[config.mk]
export PLATFORM = asap7
export DESIGN_NAME = regfile_be
export DESIGN_NICKNAME = d
export VERILOG_FILES = /design/src/rtl/regfile_be.sv
export SDC_FILE = /design/constraint.sdc
export NUM_CORES = 1
export LEC_CHECK = 0
export CAP_MARGIN = 10
export CORE_MARGIN = 2.5
export CORE_UTILIZATION = 45
export CORNER = BC
export DETAILED_ROUTE_END_ITERATION = 8
export DONT_BUFFER_PORTS = 1
export PLACE_DENSITY = 0.72
export SLEW_MARGIN = 20
export SYNTH_ARGS = -nofsm -noshare
export SYNTH_HDL_FRONTEND = slang
export SYNTH_SLANG_ARGS = --single-unit
[constraint.sdc]
# times in ps, capacitances in fF
create_clock -name clk -period 430 [get_ports clk]
set_input_delay 43 -clock clk [delete_from_list [all_inputs] [get_ports clk]]
set_output_delay 43 -clock clk [all_outputs]
set_load 10 [all_outputs]
[src/rtl/regfile_be.sv]
// regfile_be -- 2**ADDR_W x WIDTH register file with per-byte write enables.
//
// Ports:
//   clk              rising-edge clock; the only source of state change
//   rst              synchronous active-high reset: data <= RESET_VAL, valid <= 0
//   set              synchronous active-high preset: data <= all-ones, valid <= 1
//   we/waddr/wbe/wdata  write port; wbe[i] enables byte lane wdata[8i+7:8i]
//   raddr0/rdata0/rvalid0  combinational read port 0
//   raddr1/rdata1/rvalid1  combinational read port 1
//
// Edge priority is rst > set > write. A write with wbe == 0 changes nothing,
// including the valid bit. With BYPASS=1 a qualifying write is forwarded
// (byte-merged with the stored entry) to any read port addressing it in the
// same cycle; forwarding is off while rst or set is asserted.

module regfile_be #(
  parameter int unsigned          WIDTH     = 32,
  parameter int unsigned          ADDR_W    = 3,
  parameter logic [WIDTH-1:0]     RESET_VAL = '0,
  parameter bit                   BYPASS    = 1'b1
) (
  input  logic                    clk,
  input  logic                    rst,
  input  logic                    set,
  input  logic                    we,
  input  logic [ADDR_W-1:0]       waddr,
  input  logic [WIDTH/8-1:0]      wbe,
  input  logic [WIDTH-1:0]        wdata,
  input  logic [ADDR_W-1:0]       raddr0,
  output logic [WIDTH-1:0]        rdata0,
  output logic                    rvalid0,
  input  logic [ADDR_W-1:0]       raddr1,
  output logic [WIDTH-1:0]        rdata1,
  output logic                    rvalid1
);

  localparam int unsigned NB    = WIDTH / 8;
  localparam int unsigned DEPTH = 2 ** ADDR_W;

  logic [WIDTH-1:0] mem [DEPTH];
  logic [DEPTH-1:0] valid;

  // Byte-enable vector expanded to a bit mask so merges are a simple and/or.
  logic [WIDTH-1:0] bmask;
  logic             wr_any;
  logic             fwd_en;

  for (genvar b = 0; b < NB; b++) begin : g_mask
    assign bmask[8*b +: 8] = {8{wbe[b]}};
  end

  assign wr_any = we && (|wbe);
  assign fwd_en = BYPASS && wr_any && !rst && !set;

  // One register process per entry keeps every index a constant.
  for (genvar e = 0; e < DEPTH; e++) begin : g_entry
    always_ff @(posedge clk) begin
      if (rst) begin
        mem[e]   <= RESET_VAL;
        valid[e] <= 1'b0;
      end else if (set) begin
        mem[e]   <= '1;
        valid[e] <= 1'b1;
      end else if (wr_any && (waddr == ADDR_W'(e))) begin
        mem[e]   <= (mem[e] & ~bmask) | (wdata & bmask);
        valid[e] <= 1'b1;
      end
    end
  end

  always_comb begin
    rdata0  = mem[raddr0];
    rvalid0 = valid[raddr0];
    if (fwd_en && (raddr0 == waddr)) begin
      rdata0  = (mem[raddr0] & ~bmask) | (wdata & bmask);
      rvalid0 = 1'b1;
    end
  end

  always_comb begin
    rdata1  = mem[raddr1];
    rvalid1 = valid[raddr1];
    if (fwd_en && (raddr1 == waddr)) begin
      rdata1  = (mem[raddr1] & ~bmask) | (wdata & bmask);
      rvalid1 = 1'b1;
    end
  end

endmodule

[asap7_excerpts/config.mk]
# Some lines of asap7/config.mk
# The design's config.mk overrides what is set with ?=.
export DONT_USE_CELLS          = *x1p*_ASAP7* *xp*_ASAP7*
export DONT_USE_CELLS          += SDF* ICG*
export PLACE_DENSITY ?= 0.60
export MIN_ROUTING_LAYER       ?= M2
export MIN_CLK_ROUTING_LAYER   ?= M4
export MAX_ROUTING_LAYER       ?= M7
[asap7_excerpts/tech.lef]
# Some lines of asap7/lef/asap7_tech_1x_201209.lef
LAYER M1
  TYPE ROUTING ;
  DIRECTION VERTICAL ;
  PITCH 0.036 ;
  WIDTH 0.018 ;
END M1
LAYER M2
  TYPE ROUTING ;
  DIRECTION HORIZONTAL ;
  WIDTH 0.018 ;
  PITCH 0.045 0.036 ;
END M2
LAYER M3
  TYPE ROUTING ;
  DIRECTION VERTICAL ;
  PITCH 0.036 ;
  WIDTH 0.018 ;
END M3
LAYER M4
  TYPE ROUTING ;
  DIRECTION HORIZONTAL ;
  PITCH 0.048 ;
  WIDTH 0.024 ;
END M4
LAYER M5
  TYPE ROUTING ;
  DIRECTION VERTICAL ;
  PITCH 0.048 ;
  WIDTH 0.024 ;
END M5
LAYER M6
  TYPE ROUTING ;
  DIRECTION HORIZONTAL ;
  PITCH 0.064 ;
  WIDTH 0.032 ;
END M6
LAYER M7
  TYPE ROUTING ;
  DIRECTION VERTICAL ;
  PITCH 0.064 ;
  WIDTH 0.032 ;
  TYPE ROUTING ;
  DIRECTION VERTICAL ;
END M7
# Some lines of asap7/lef/asap7sc7p5t_28_R_1x_220121a.lef
SITE asap7sc7p5t
  CLASS CORE ;
  SIZE 0.054 BY 0.270 ;
END asap7sc7p5t
[asap7_excerpts/setRC.tcl]
# Some lines of asap7/setRC.tcl
# Resistance in kohm and capacitance in fF, per um of wire. Final timing uses extracted values instead.
set_layer_rc -layer M2 -resistance 4.62311E-02 -capacitance 1.84542E-01
set_layer_rc -layer M3 -resistance 3.63251E-02 -capacitance 1.53955E-01
set_layer_rc -layer M4 -resistance 2.03083E-02 -capacitance 1.89434E-01
set_layer_rc -layer M5 -resistance 1.93005E-02 -capacitance 1.71593E-01
set_layer_rc -layer M6 -resistance 1.18619E-02 -capacitance 1.76146E-01
set_layer_rc -layer M7 -resistance 1.25311E-02 -capacitance 1.47030E-01
set_wire_rc -signal -resistance 3.23151E-02 -capacitance 1.73323E-01
set_wire_rc -clock -resistance 5.13971E-02 -capacitance 1.44549E-01
[asap7_excerpts/cells.lib]
/* Parts of the Liberty data used for synthesis and timing (excerpt, values as in the source).
   Cells: for some kinds of gate, the type with the most instances after synthesis (run 1). It also
   covers part of the worst setup path after layout (run 1). Some of that path's arcs have their
   delay table, with only the index points near the path's slews and loads. Of an arc's conditions,
   only those that set its delay on the path are kept. All files have the units and conditions of
   the first. Everything else is left out. */
/* asap7/lib/NLDM/asap7sc7p5t_AO_RVT_FF_nldm_211120.lib.gz */
library (asap7sc7p5t_AO_RVT_FF_nldm_211120) {
  delay_model : table_lookup;
  capacitive_load_unit (1,ff);
  leakage_power_unit : "1pW";
  time_unit : "1ps";
  voltage_unit : "1V";
  nom_temperature : 0;
  nom_voltage : 0.77;
  operating_conditions (PVT_0P77V_0C) {
    process : 1;
    temperature : 0;
    voltage : 0.77;
  }
  lu_table_template (delay_template_7x7_x1) {
    variable_1 : input_net_transition;
    variable_2 : total_output_net_capacitance;
  }
  cell (AO31x2_ASAP7_75t_R) {
    area : 0.23328;
    pin (Y) {
      direction : output;
      function : "(A1 * A2 * A3) + (B)";
      timing () {
        related_pin : "A1";
        timing_sense : positive_unate;
        timing_type : combinational;
        cell_rise (delay_template_7x7_x1) {
          index_1 ("80, 160");
          index_2 ("5.76, 11.52");
          values ( \
            "34.7524, 42.7751", \
            "41.6337, 49.5823" \
          );
        }
      }
    }
    pin (A1) {
      direction : input;
      capacitance : 1.23661;
    }
    pin (A2) {
      direction : input;
      capacitance : 1.15767;
    }
    pin (A3) {
      direction : input;
      capacitance : 1.1476;
    }
    pin (B) {
      direction : input;
      capacitance : 0.995971;
    }
  }
}
/* asap7/lib/NLDM/asap7sc7p5t_INVBUF_RVT_FF_nldm_220122.lib.gz */
library (asap7sc7p5t_INVBUF_RVT_FF_nldm_211120) {
  lu_table_template (delay_template_7x7_x1) {
    variable_1 : input_net_transition;
    variable_2 : total_output_net_capacitance;
  }
  cell (BUFx24_ASAP7_75t_R) {
    area : 0.4374;
    pin (Y) {
      direction : output;
      function : "A";
      timing () {
        related_pin : "A";
        timing_sense : positive_unate;
        timing_type : combinational;
        cell_fall (delay_template_7x7_x1) {
          index_1 ("5, 10, 20, 40, 80, 160, 320");
          index_2 ("23.04, 46.08, 92.16, 184.32");
          values ( \
            "20.5097, 24.5702, 31.8136, 45.3848", \
            "22.265, 26.3266, 33.5742, 47.1441", \
            "25.5717, 29.6399, 36.8843, 50.4493", \
            "31.5993, 35.6936, 42.9291, 56.5393", \
            "40.2516, 44.5017, 51.9413, 65.6215", \
            "52.4447, 56.9529, 64.5873, 78.428", \
            "69.3437, 74.2131, 82.38, 96.5364" \
          );
        }
      }
    }
    pin (A) {
      direction : input;
      capacitance : 2.60735;
    }
  }
  cell (BUFx2_ASAP7_75t_R) {
    area : 0.0729;
    leakage_power () {
      value : 86.9786;
    }
    pin (Y) {
      direction : output;
      function : "A";
    }
    pin (A) {
      direction : input;
      capacitance : 0.577042;
    }
  }
  cell (BUFx3_ASAP7_75t_R) {
    area : 0.08748;
    pin (Y) {
      direction : output;
      function : "A";
      timing () {
        related_pin : "A";
        timing_sense : positive_unate;
        timing_type : combinational;
        cell_fall (delay_template_7x7_x1) {
          index_1 ("10, 20, 40");
          index_2 ("23.04, 46.08");
          values ( \
            "31.9999, 49.9048", \
            "35.091, 52.977", \
            "40.0614, 57.9568" \
          );
        }
      }
    }
    pin (A) {
      direction : input;
      capacitance : 0.693513;
    }
  }
  cell (INVx1_ASAP7_75t_R) {
    area : 0.04374;
    leakage_power () {
      value : 32.6162;
    }
    pin (Y) {
      direction : output;
      function : "!A";
    }
    pin (A) {
      direction : input;
      capacitance : 0.683716;
    }
  }
}
/* asap7/lib/NLDM/asap7sc7p5t_OA_RVT_FF_nldm_211120.lib.gz */
library (asap7sc7p5t_OA_RVT_FF_nldm_211120) {
  cell (OA211x2_ASAP7_75t_R) {
    area : 0.11664;
    leakage_power () {
      value : 109.87;
    }
    pin (Y) {
      direction : output;
      function : "(A1 * B * C) + (A2 * B * C)";
    }
    pin (A1) {
      direction : input;
      capacitance : 0.541166;
    }
    pin (A2) {
      direction : input;
      capacitance : 0.570419;
    }
    pin (B) {
      direction : input;
      capacitance : 0.437017;
    }
    pin (C) {
      direction : input;
      capacitance : 0.447261;
    }
  }
}
/* asap7/lib/NLDM/asap7sc7p5t_SIMPLE_RVT_FF_nldm_211120.lib.gz */
library (asap7sc7p5t_SIMPLE_RVT_FF_nldm_250407) {
  lu_table_template (delay_template_7x7) {
    variable_1 : input_net_transition;
    variable_2 : total_output_net_capacitance;
  }
  cell (AND3x1_ASAP7_75t_R) {
    area : 0.08748;
    pin (Y) {
      direction : output;
      function : "(A * B * C)";
      timing () {
        related_pin : "C";
        timing_sense : positive_unate;
        timing_type : combinational;
        cell_fall (delay_template_7x7) {
          index_1 ("5, 10");
          index_2 ("1.44, 2.88");
          values ( \
            "13.3751, 16.9057", \
            "15.0537, 18.5917" \
          );
        }
      }
    }
    pin (A) {
      direction : input;
      capacitance : 0.653322;
    }
    pin (B) {
      direction : input;
      capacitance : 0.612447;
    }
    pin (C) {
      direction : input;
      capacitance : 0.645417;
    }
  }
  cell (NAND2x1_ASAP7_75t_R) {
    area : 0.08748;
    cell_leakage_power : 73.0228;
    leakage_power () {
      value : 73.0228;
    }
    pin (Y) {
      direction : output;
      function : "(!A) + (!B)";
      timing () {
        related_pin : "A";
        timing_sense : negative_unate;
        timing_type : combinational;
        cell_rise (delay_template_7x7) {
          index_1 ("40, 80");
          index_2 ("2.88, 5.76, 11.52");
          values ( \
            "24.8797, 33.49, 48.736", \
            "33.6571, 44.9163, 62.784" \
          );
        }
      }
    }
    pin (A) {
      direction : input;
      capacitance : 1.07898;
    }
    pin (B) {
      direction : input;
      capacitance : 1.08055;
    }
  }
  cell (XNOR2x2_ASAP7_75t_R) {
    area : 0.16038;
    pin (Y) {
      direction : output;
      function : "(A * B) + (!A * !B)";
      timing () {
        related_pin : "B";
        timing_sense : positive_unate;
        timing_type : combinational;
        when : "A";
        cell_fall (delay_template_7x7) {
          index_1 ("40, 80");
          index_2 ("1.44, 2.88");
          values ( \
            "25.3359, 27.9874", \
            "30.6542, 33.412" \
          );
        }
      }
    }
    pin (A) {
      direction : input;
      capacitance : 1.08224;
    }
    pin (B) {
      direction : input;
      capacitance : 1.01434;
    }
  }
}
/* asap7/lib/NLDM/asap7sc7p5t_SEQ_RVT_FF_nldm_220123.lib */
library (asap7sc7p5t_SEQ_RVT_FF_nldm_220123) {
  cell (DFFHQNx1_ASAP7_75t_R) {
    area : 0.2916;
    leakage_power () {
      value : 150.698;
    }
    pin (QN) {
      direction : output;
      function : "IQN";
    }
    pin (CLK) {
      direction : input;
      capacitance : 0.52201;
    }
    pin (D) {
      direction : input;
      capacitance : 0.62135;
    }
    ff (IQN,IQNN) {
      clocked_on : "CLK";
      next_state : "!D";
    }
  }
}
# --- Word-level counts from Yosys, hierarchy flattened ---
# Memory sizes are Yosys's and may differ from the RTL's.
# Cells that the tools add are included.
totals:
  reg_bits: 8
  latchBits: 0
  ram_bits: 256
  romBits: 0
  inputBits: 49
  output_inout_bits: 66
  word_cells: 160
  n_memories: 1
mem_list:
  columns: ["name", "depth", "word_bits", "rd", "rd_clocked_by_memory_dff", "wr", "line", "source"]
  rows:
  - ["mem", 8, 32, 10, 0, 8, "40", "logic [WIDTH-1:0] mem [DEPTH];"]
op_classes:
  addsub: 0
  multipliers: 0
  n_div: 0
  n_lt_le_gt_ge: 2
  n_eq_ne: 9
  shifts: 0
  mux: 77
  bitwise: 38
  n_reduce_logical: 25
op_table:
  columns: ["cell", "n"]
  rows:
  - ["$mux W32", 18]
  - ["$and A32 B32 Y32", 11]
  - ["$or A32 B32 Y32", 10]
  - ["$mux W1", 57]
  - ["$not A32 Y32", 1]
  - ["$or A1 B1 Y1", 16]
  - ["$reduce_bool A2 Y1", 8]
  - ["$logic_and A1 B1 Y1", 13]
  - ["$eq A3 B3 Y1 const B", 4]
  - ["$lt A3 B4 Y1 const B", 2]
  - ["$bmux W1 S3", 2]
  - ["$eq A3 B2 Y1 const B", 2]
  - ["$eq A3 B3 Y1", 2]
  - ["$reduce_or A4 Y1", 1]
  - ["$eq A3 B1 Y1 const B", 1]
  - ["$logic_not A3 Y1", 1]
  - ["$logic_not A1 Y1", 2]

# --- Depth between registers and ports, before layout ---
# Gate-level depths: netlist (run 1).
depth:
  depth_word: 8
  mapped_depth: 8
  ltp_nobuf: 4

# --- Worst setup path after synthesis (run 1) ---
# Ideal clock, no wire load.
synth_path:
  path_kind: "in2out"
  from: "in waddr[2]"
  to: "out rdata1[16]"
  t_arrival_ps: 216.0
  required_ps: 387.0
  slack_ps: 171.0
  cell_stages: 7
  n_path_buf: 3
  cell_sequence: "BUFx2 XNOR2x2 AND3x1 BUFx2 BUFx3 NAND2x1 AO31x2"
synth_between:
  elab_chain_cells: 3
synth_lines:
  columns: ["item", "line", "source"]
  rows:
  - ["from (decl)", "26", "input logic [ADDR_W-1:0] waddr,"]
  - ["$eq A3 B3 Y1", "83", "if (fwd_en && (raddr1 == waddr)) begin"]
  - ["$logic_and A1 B1 Y1", "83", null]
  - ["$mux W32", "83", null]
  - ["to (decl)", "33", "output logic [WIDTH-1:0] rdata1,"]
# No other way between the ends.

# --- Worst setup path after layout (run 1) ---
layout_path:
  from: "in raddr1[1]"
  to: "out rdata1[27]"
layout_between:
  elab_chain_cells: 4
  word_cells_on_any_way: 6
  classes_between: "1 x eq/ne; 1 x mux; 2 x bitwise; 1 x reduce/logical; 1 x memory"
layout_lines:
  columns: ["item", "line", "source"]
  rows:
  - ["from (decl)", "32", "input logic [ADDR_W-1:0] raddr1,"]
  - ["$mem_v2 Z8 W32", null, null]
  - ["$and A32 B32 Y32", "84", "rdata1 = (mem[raddr1] & ~bmask) | (wdata & bmask);"]
  - ["$or A32 B32 Y32", "84", null]
  - ["$mux W32 (*)", "83", null]
# Mark *: on every way between the ends. The rest lies on a longest branch, timed or not.

# --- Cells and area after synthesis (run 1), for the excerpt's cell types ---
synth_cell_usage:
  columns: ["lib_cell", "n", "area_um2"]
  rows:
  - ["NAND2x1", 347, 30.356]
  - ["OA211x2", 327, 38.141]
  - ["DFFHQNx1", 264, 76.982]
  - ["INVx1", 181, 7.917]
  - ["BUFx2", 180, 13.122]
  - ["AND3x1", 77, 6.736]
  - ["AO31x2", 64, 14.930]
  - ["BUFx3", 13, 1.137]
  - ["XNOR2x2", 6, 0.962]
  - ["other types (19)", 502, 66.426]
  - ["total", 1961, 256.710]

# --- Worst setup path after layout (run 1), arc by arc ---
# With extracted wires. A load is pins plus wire; the timer also models wire resistance, so a delay can differ from the table's value at that load.
layout_path_start:
  path_kind: "in2out"
  input_arrival_ps: 43.0
layout_arcs:
  columns: ["lib_cell", "arc", "edge_in_out", "input_wire_delay_ps", "input_transition_ps", "output_load_fF", "cell_delay_ps", "out_arrival_ps"]
  rows:
  - ["BUFx24", "A to Y", "fall to fall", 1.9, 6.0, 6.35, 17.8, 62.7]
  - ["BUFx24", "A to Y", "fall to fall", 0.9, 8.5, 121.50, 22.3, 86.0]
  - ["BUFx24", "A to Y", "fall to fall", 92.0, 294.1, 117.09, 66.9, 244.9]
  - ["XNOR2x2", "B to Y", "fall to fall", 17.7, 79.3, 0.74, 29.2, 291.7]
  - ["AND3x1", "C to Y", "fall to fall", 0.1, 8.1, 2.43, 16.7, 308.5]
  - ["BUFx3", "A to Y", "fall to fall", 0.2, 14.7, 32.14, 32.9, 341.6]
  - ["NAND2x1", "A to Y", "fall to rise", 10.5, 71.0, 10.55, 56.3, 408.3]
  - ["AO31x2", "A1 to Y", "rise to rise", 0.8, 80.3, 11.16, 40.1, 449.2]
layout_path_end:
  t_arrival_ps: 453.1
  required_ps: 387.0
  slack_ps: -66.1

==> flow_summary.yaml, run 1 <==
routing:
  drt_wl_total_mm: 7.11
  ant_nets: 0
  drc: 0
  dr_wl_m4_um: 860
  drt-pass1-iter-count: 4
  wire_per_inst_um: 3.56
  wl_m2_mm: 2.33
  vias: 19794
  wl_m3_mm: 3.60
  viasPerCell: 9.91
  drt-initial-drc-count: 657
logic_synthesis:
  syn_inst: 1961
  yosys.area_share.adder_pct: 0
  synth_compound_area_share_pct: 37.9
  synth_cell_types: 28
  synth_area_per_cell_um2: 0.131
  synth.ff_latch_count: 264
  synth_xor_area_share_pct: 0.375
  synth_seq_area_share_pct: 30.0
  syn_area_um2: 257
  synth_comb_area_leader: "compound AO/OA/AOI/OAI gates"
  synthesis.nets: 2010
  ys_warn_count: 1
  synth-simple-area-share_pct: 22.9
outcome:
  violations: "slew limit, setup timing"
  status: "finished with violations"
timing:
  fin_skew_ps: 0
  rsz0062_at_grt: "no"
  fmaxAchievable_mhz: 2020
  slew_violations: 109
  finalSetupViolations: 33
  max_slew.worst_pin.slew_ps: 420
  hold_violations: 0
  post-route-min-period_ps: 496
  fin_ws_ps: -66.1
  max_slew_margin_pct: -31.1
  period_share_pct: 115
layout:
  drive_above_1_share_pct: 28.3
  fin_cells: 1997
  nNetsFinal: 1864
  diodes: 0
  final_common_cell: "NAND2x1"
  area_growth_pct: 0.920
  final_cell_mix: "NAND2x1 (347), OA211x2 (327), DFFHQNx1 (264)"
  nFillCells: 2542
clock_tree:
  clk_pin_slew_ps: 13
  clkLatencyLatePin_ps: 64
  cts_tree: "done"
  clkSinkCount: 264
  cts_buffer_depth: 3
  cts_max_level: 1
  cts_made_buffers: 15
  clockRootBuffer: "BUFx8"
critical_path:
  worstSetupStartpoint: "raddr1[1]"
  critPathSlowestCell: "BUFx24"
  cp_slowest_stage_delay_ps: 67
  r2r_cells: 2
  path_common_cell: "BUFx24"
  critical_path_required_ps: 387
  worst_ep_arrival_time_ps: 453
  critPathMaxFanout: 123
  cp.depth: 8
  cp-end-kind: "output port"
  cp_num_buf_inv: 4
  cp-start-kind: "input port"
  crit_type: "input port to output port"
  crit_family: "buffers and inverters"
  crit_chain: "BUFx24, BUFx24, BUFx24, XNOR2x2, AND3x1, BUFx3, NAND2x1, AO31x2"
  r2r-start: "valid[4]"
power_and_ir_drop:
  powerDensity_nw_per_um2: 9690
  power_uw: 2510
  power_leakage_uw: 0.144
  ir_drop_mv: 3.64
placement:
  dp_hpwl_mm: 4.64
  dp.cells: 1962
  gp_congestion: 0.616
  portBuffers: 0
global_routing:
  grt_start_max_net_pins: 261
  grt_pass1_wl_mm: 10.2
  grt.total_usage_pct: 9.66
  grt_pass1_vias: 16503
  grt.overflow.total: 0
worst_hold_path:
  hold_path_class: "input port to flop"
  min-delay-start: "rst"
  min_path_cells: 3
flow_run:
  drv_cap: 0
die:
  io_pins: 115
  die_h_um: 28.9
  design.core.area_um2: 559
  rows: 87
  start_util_pct: 45.9
  die_w_um: 28.9
  dieArea_um2: 834
==> what timing repair did <==
action,CTS,global route
endpoints found under the hold margin,3,3
gates resized for setup,0,0
setup buffers,0,0
hold buffers,1,4
==> worst reg2reg max path, stage by stage, from the launching register on <==
cell and delay [ps]:
DFFHQNx1 39, OA211x2 29, NOR2x1 8
==> through the flow <==
step                setup TNS [ps]  utilization (%)  hold WS, ps  cell area [um^2]  setup WS [ps]
finish                       -2005             46.3         2.72               259          -66.1
global route                     0             46.3       -0.317               259           4.88
CTS                              0             45.9        0.710               257           78.9
detailed placement               0             44.6         39.2               249           77.9
global placement                 0             44.6         39.0               249           74.5
floorplan                        0                -         37.9               257            171
==> final timing paths <==
path         slack [ps]          to
max                 -66  rdata1[27]
min                   3  mem[3][28]
max reg2reg         343    valid[4]
min reg2reg          39  mem[0][13]
==> metal layers <==
layer	track usage, %	part of all wire (%)	vias up
M1	-	-	6948
M2	20.9	33	10953
M3	20.7	51	1668
M4	2.37	12	225
M5	2.63	4.4	0
M6	0	0	0
M7	0	0	-
==> registers in the layout, indices dropped and copies added (netlist names) <==
register  count
mem         256
valid         8
==> report_power, final <==
part           total (uW)  leakage, uW  internal, uW  switching (uW)
Combinational         657       0.0957           272             385
Clock                 800      0.00701           461             339
Sequential           1050       0.0410           987            64.9
Total                2510        0.144          1720             789
==> kinds of logic after synthesis <==
family          Yosys count
compound gates          656
xor+xnor                  6
buf+inv                 378
flops                   264
simple gates            657
==> area by class of cell <==
type / instances / area [um^2] / area share [%]
clock inverters: 1 / 0.0729 / 0.0281
flip-flops and latches: 264 / 77.0 / 29.7
well taps: 174 / 5.07 / 1.96
multi-input cells: 1319 / 157 / 60.6
clock buffers: 24 / 6.98 / 2.70
repair buffers: 34 / 5.12 / 1.98
inverters: 181 / 7.93 / 3.06
==> cell usage after synthesis, drive strengths merged <==
| cell | instances | area [um^2] |
|---|---|---|
| NAND2 | 347 | 30.4 |
| OA211 | 327 | 38.1 |
| DFFHQN | 264 | 77.0 |
| BUF | 197 | 14.9 |
| INV | 181 | 7.92 |
| AOI221 | 159 | 32.5 |
| OR3 | 136 | 11.9 |
| AND3 | 77 | 6.74 |
| AO31 | 64 | 14.9 |
| OA21 | 39 | 3.98 |
| AND4 | 38 | 3.88 |
| NOR2 | 38 | 3.32 |
| AO21 | 36 | 3.15 |
| OAI22 | 20 | 2.92 |
| AND2 | 8 | 0.700 |
| OA33 | 8 | 1.17 |
| AND5 | 6 | 1.05 |
| XNOR2 | 6 | 0.962 |
| OR4 | 3 | 0.306 |
| AO221 | 2 | 0.292 |
| NAND3 | 2 | 0.321 |
| OR2 | 2 | 0.175 |
| AOI211 | 1 | 0.175 |
Note: power is estimated with default switching activity, not from simulation.
==> run 2: changes to the inputs <==
--- a/config.mk
+++ b/config.mk
@@ -5,13 +5,14 @@
 export SDC_FILE = /design/constraint.sdc
 export NUM_CORES = 1
 export LEC_CHECK = 0
+export BUFFER_PORTS_ARGS = -buffer_cell BUFx3_ASAP7_75t_R
 export CAP_MARGIN = 10
 export CORE_MARGIN = 2.5
 export CORE_UTILIZATION = 45
 export CORNER = BC
 export DETAILED_ROUTE_END_ITERATION = 8
-export DONT_BUFFER_PORTS = 1
-export PLACE_DENSITY = 0.72
+export GPL_ROUTABILITY_DRIVEN = 0
+export PLACE_DENSITY = 0.74
 export SLEW_MARGIN = 20
 export SYNTH_ARGS = -nofsm -noshare
 export SYNTH_HDL_FRONTEND = slang
==> flow_summary.yaml, run 2 (synthesis gave the netlist of run 1 again) <==
clock_tree:
  ctsResizeCount: 0
  clk_pin_slew_ps: 14
  cts_tree: "done"
  clockRootBuffer: "BUFx8"
  cts_made_buffers: 15
  clkLatencyLatePin_ps: 63
  cts_buffer_depth: 3
  clkSinkCount: 264
  cts_max_level: 1
die:
  io_pins: 115
  die_h_um: 28.9
  die_w_um: 28.9
  rows: 87
  design.core.area_um2: 559
  start_util_pct: 45.9
  dieArea_um2: 834
global_routing:
  grt_pass1_vias: 17494
  grt_pass1_wl_mm: 10.6
  grt.total_usage_pct: 10.1
  grt_start_max_net_pins: 116
  grt.overflow.total: 0
timing:
  fin_skew_ps: 0
  finalSetupViolations: 0
  max_slew.worst_pin.slew_ps: 281
  fin_ws_ps: 106
  period_share_pct: 75.4
  max_slew_margin_pct: 12.1
  post-route-min-period_ps: 324
  slew_violations: 0
  hold_violations: 0
  fmaxAchievable_mhz: 3080
  final.setup.tns_ps: 0
  rsz0062_at_grt: "no"
placement:
  preCtsSetupSlack_ps: 109
  portBuffers: 114
  dp_hpwl_mm: 4.94
power_and_ir_drop:
  powerDensity_nw_per_um2: 9340
  ir_drop_mv: 3.20
  power_leakage_uw: 0.148
critical_path:
  cp_slowest_stage_delay_ps: 64
  critPathSlowestCell: "OA211x2"
  cp-start-kind: "input port"
  worst_ep_arrival_time_ps: 281
  crit_chain: "BUFx3, BUFx3, OA211x2, OR3x1, AO31x2, BUFx3"
  cp-end-kind: "output port"
  critPathMaxFanout: 51
  critical_path_required_ps: 387
  crit_type: "input port to output port"
  path_common_cell: "BUFx3"
layout:
  diodes: 0
  final_common_cell: "NAND2x1"
  area_growth_pct: 3.84
  largest_reg_flops: 256
  drive_above_1_share_pct: 32.6
  reg_top3: "mem (256), valid (8)"
  final_cell_mix: "NAND2x1 (347), OA211x2 (327), DFFHQNx1 (264)"
  regMostFlops: "mem"
  nNetsFinal: 1982
routing:
  drt-pass1-iter-count: 5
  drc: 0
  vias: 20592
  ant_nets: 0
  wire_per_inst_um: 3.49
  viasPerCell: 9.75
  drt_wl_total_mm: 7.37
  drt-initial-drc-count: 665
worst_hold_path:
  hold_path_class: "input port to flop"
flow_run:
  drv_cap: 0
outcome:
  status: "finished clean"
[run 2: cell count changes in the layout (fill, tap and decap cells not counted), moves of 2 or more]
cell	change
BUFx3	+117
BUFx24	-10
BUFx6f	+8
BUFx12	+2
BUFx2	-2
BUFx5	+2
[run 2: metrics by stage]
stage | utilization [%] | hold WS (ps) | area (um^2) | cells | power, uW
final | 47.7 | 10.5 | 267 | 2113 | 2490
after detailed placement | 46.6 | 39.2 | 261 | 2089 | 1800
after floorplan | - | 37.9 | 257 | 1961 | 1660
after global placement | 46.6 | 39.1 | 261 | 2089 | 1800
after global routing | 47.7 | 10.1 | 267 | 2113 | 2530
after CTS | 47.7 | 9.12 | 267 | 2113 | 2480
[run 2: path summary, 6_finish.rpt]
check	start	endpoint	slack (ps)	cells past startpoint
worst min register to register	mem[0][30]	mem[0][30]	39	1
worst max register to register	mem[4][22]	mem[4][22]	344	3
worst min-delay path	rst	valid[4]	11	3
worst max-delay path	raddr0[0]	rdata0[27]	106	6
[run 2: power by group]
| part | total (uW) | switching, uW | internal, uW |
|---|---|---|---|
| Sequential | 1050 | 64.7 | 987 |
| Clock | 699 | 330 | 368 |
| Combinational | 739 | 433 | 306 |
| Total | 2490 | 828 | 1660 |
[run 2: metal layers]
layer,routed length (um),global-route usage (%),up-vias
M5,357,2.99,6
M2,2350,22.1,11367
M7,0,0,-
M3,3660,21.1,1786
M1,-,-,7182
M4,1000,2.64,251
M6,2,0,0
[run 2: critical path, delay by kind of cell]
| family | cells | cell delay [ps] |
|---|---|---|
| AOI/OAI and AO/OA | 2 | 80 |
| and+or+nand+nor | 1 | 28 |
| buffers and inverters | 3 | 77 |
[run 2: layout make-up]
type / count / area, um^2
fill: 2615 / 293
multi-input combinational: 1319 / 157
sequential: 264 / 77.0
timing repair buffer: 152 / 13.9
inverter: 181 / 7.93
clock buffer: 23 / 5.73
tap: 174 / 5.07
[run 2: timing repair]
item                                   in CTS  in global routing
hold buffers                                1                  0
setup buffers                               0                  0
endpoints found under the hold margin       1                  0
setup endpoints to repair                   0                  0
==> run 3: changes to the inputs <==
==> constraint.sdc (replaced) <==
# times in ps, capacitances in fF
create_clock -name clk -period 310 [get_ports clk]
set_input_delay 31 -clock clk [delete_from_list [all_inputs] [get_ports clk]]
set_output_delay 31 -clock clk [all_outputs]
set_load 10 [all_outputs]
==> flow_summary.yaml, run 3 (synthesis gave the netlist of run 1 again) <==
critical_path:
  critical_path_required_ps: 279
  r2r-start: "valid[4]"
  worst_ep_arrival_time_ps: 253
  cp-start-kind: "input port"
  worstSetupStartpoint: "raddr1[1]"
  cp_slowest_stage_delay_ps: 52
  crit_type: "input port to output port"
  cp-end-kind: "output port"
  crit_chain: "BUFx5, BUFx24, OA211x2, OA21x2, AO221x1, BUFx3"
  critPathSlowestCell: "OA211x2"
  critPathMaxFanout: 84
routing:
  viasPerCell: 9.75
  drt-initial-drc-count: 550
  top_layer: "M5"
  wire_per_inst_um: 3.51
  wl_m2_mm: 2.36
  vias: 20887
  ant_nets: 0
  drc: 0
  dr_wl_m4_mm: 1.01
  drt-pass1-iter-count: 4
  drt_wl_total_mm: 7.52
  wl_m3_mm: 3.76
clock_tree:
  ctsResizeCount: 0
  cts_max_level: 1
  postCtsHoldBufs: 0
  clkSinkCount: 264
  cts_tree: "done"
  clockRootBuffer: "BUFx8"
  cts_buffer_depth: 3
  postCtsSetupBuffers: 0
  cts_made_buffers: 16
  clk_pin_slew_ps: 17
  clkLatencyLatePin_ps: 67
timing:
  max_slew.worst_pin.slew_ps: 202
  whs_ps: 0.664
  max_slew_margin_pct: 36.9
  fmaxAchievable_mhz: 3520
  fin_ws_ps: 26.0
  fin_skew_ps: 0
  finalSetupViolations: 0
  period_share_pct: 91.6
  slew_violations: 0
  post-route-min-period_ps: 284
  rsz0062_at_grt: "no"
  hold_violations: 0
  final.setup.tns_ps: 0
global_routing:
  grt.total_usage_pct: 10.3
  grt.overflow.total: 0
  grt_pass1_wl_mm: 10.8
  grt_start_max_net_pins: 104
  grt_pass1_vias: 17625
layout:
  final_cell_mix: "NAND2x1 (347), OA211x2 (327), DFFHQNx1 (264)"
  final_util_pct: 48.4
  regArea_um2: 77.0
  multi_input_area_um2: 157
  nFillCells: 2628
  nNetsFinal: 2007
  reg_top3: "mem (256), valid (8)"
  drive_above_1_share_pct: 33.6
  area_growth_pct: 5.39
  diodes: 0
  regMostFlops: "mem"
  final_common_cell: "NAND2x1"
  fin_cells: 2142
  largest_reg_flops: 256
die:
  die_h_um: 28.9
  die_w_um: 28.9
  dieArea_um2: 834
  rows: 87
  io_pins: 115
  start_util_pct: 45.9
  design.core.area_um2: 559
placement:
  portBuffers: 114
  dp.cells: 2112
  preCtsSetupSlack_ps: 39.8
  dp_hpwl_mm: 5.15
worst_hold_path:
  min-delay-start: "set"
  hold_path_class: "input port to flop"
power_and_ir_drop:
  power_leakage_uw: 0.152
  powerDensity_nw_per_um2: 13300
  ir_drop_mv: 5.26
outcome:
  status: "finished clean"
flow_run:
  drv_cap: 0
-- run 3: cell types whose count changed in the layout (fill, tap and decap cells not counted) --
cell,delta
BUFx12,-1
BUFx16f,+2
BUFx2,-2
BUFx24,+2
BUFx3,+21
BUFx4f,+1
BUFx6f,+1
CKINVDCx11,+1
INVx3,+2
INVx5,+1
INVx6,+1
-- run 3: report_power, final --
part | leakage (uW) | switching (uW) | internal [uW] | total, uW
Sequential | 0.0410 | 90.1 | 1370 | 1460
Clock | 0.00689 | 503 | 601 | 1100
Combinational | 0.104 | 603 | 422 | 1030
Total | 0.152 | 1200 | 2390 | 3590
-- run 3: path summary, 6_finish.rpt --
path                                   end  slack [ps]  cells after the start
worst max-delay path               rvalid1          26                      6
worst min-delay path              valid[0]         0.7                      3
worst max register to register    valid[4]         225                      2
worst min register to register  mem[0][24]          39                      1
-- run 3: area by class of cell --
type                            count  area share, %
Tap cell                          174           1.88
Sequential cell                   264           28.5
Clock buffer                       23           2.39
Clock inverter                      5          0.275
Timing Repair Buffer              176           6.07
Multi-Input combinational cell   1319           58.0
Inverter                          181           2.93
-- run 3: critical path, delay by kind of cell --
family	cells	cell delay (ps)
AOI/OAI and AO/OA	3	95
buffers and inverters	3	81
-- run 3: through the flow --
| stage | cell area, um^2 | total power [uW] |
|---|---|---|
| 6_report | 271 | 3590 |
| 5_1_grt | 271 | 3650 |
| 4_1_cts | 270 | 3580 |
| 3_5_place_dp | 263 | 2500 |
| 3_3_place_gp | 263 | 2500 |
| 2_1_floorplan | 257 | 2310 |
-- run 3: layer usage --
metal / vias to the layer above / global-route usage, %
M1: 7236 / -
M2: 11459 / 22.5
M3: 1894 / 21.9
M4: 298 / 2.35
M5: 0 / 3.17
M6: 0 / 0
M7: - / 0
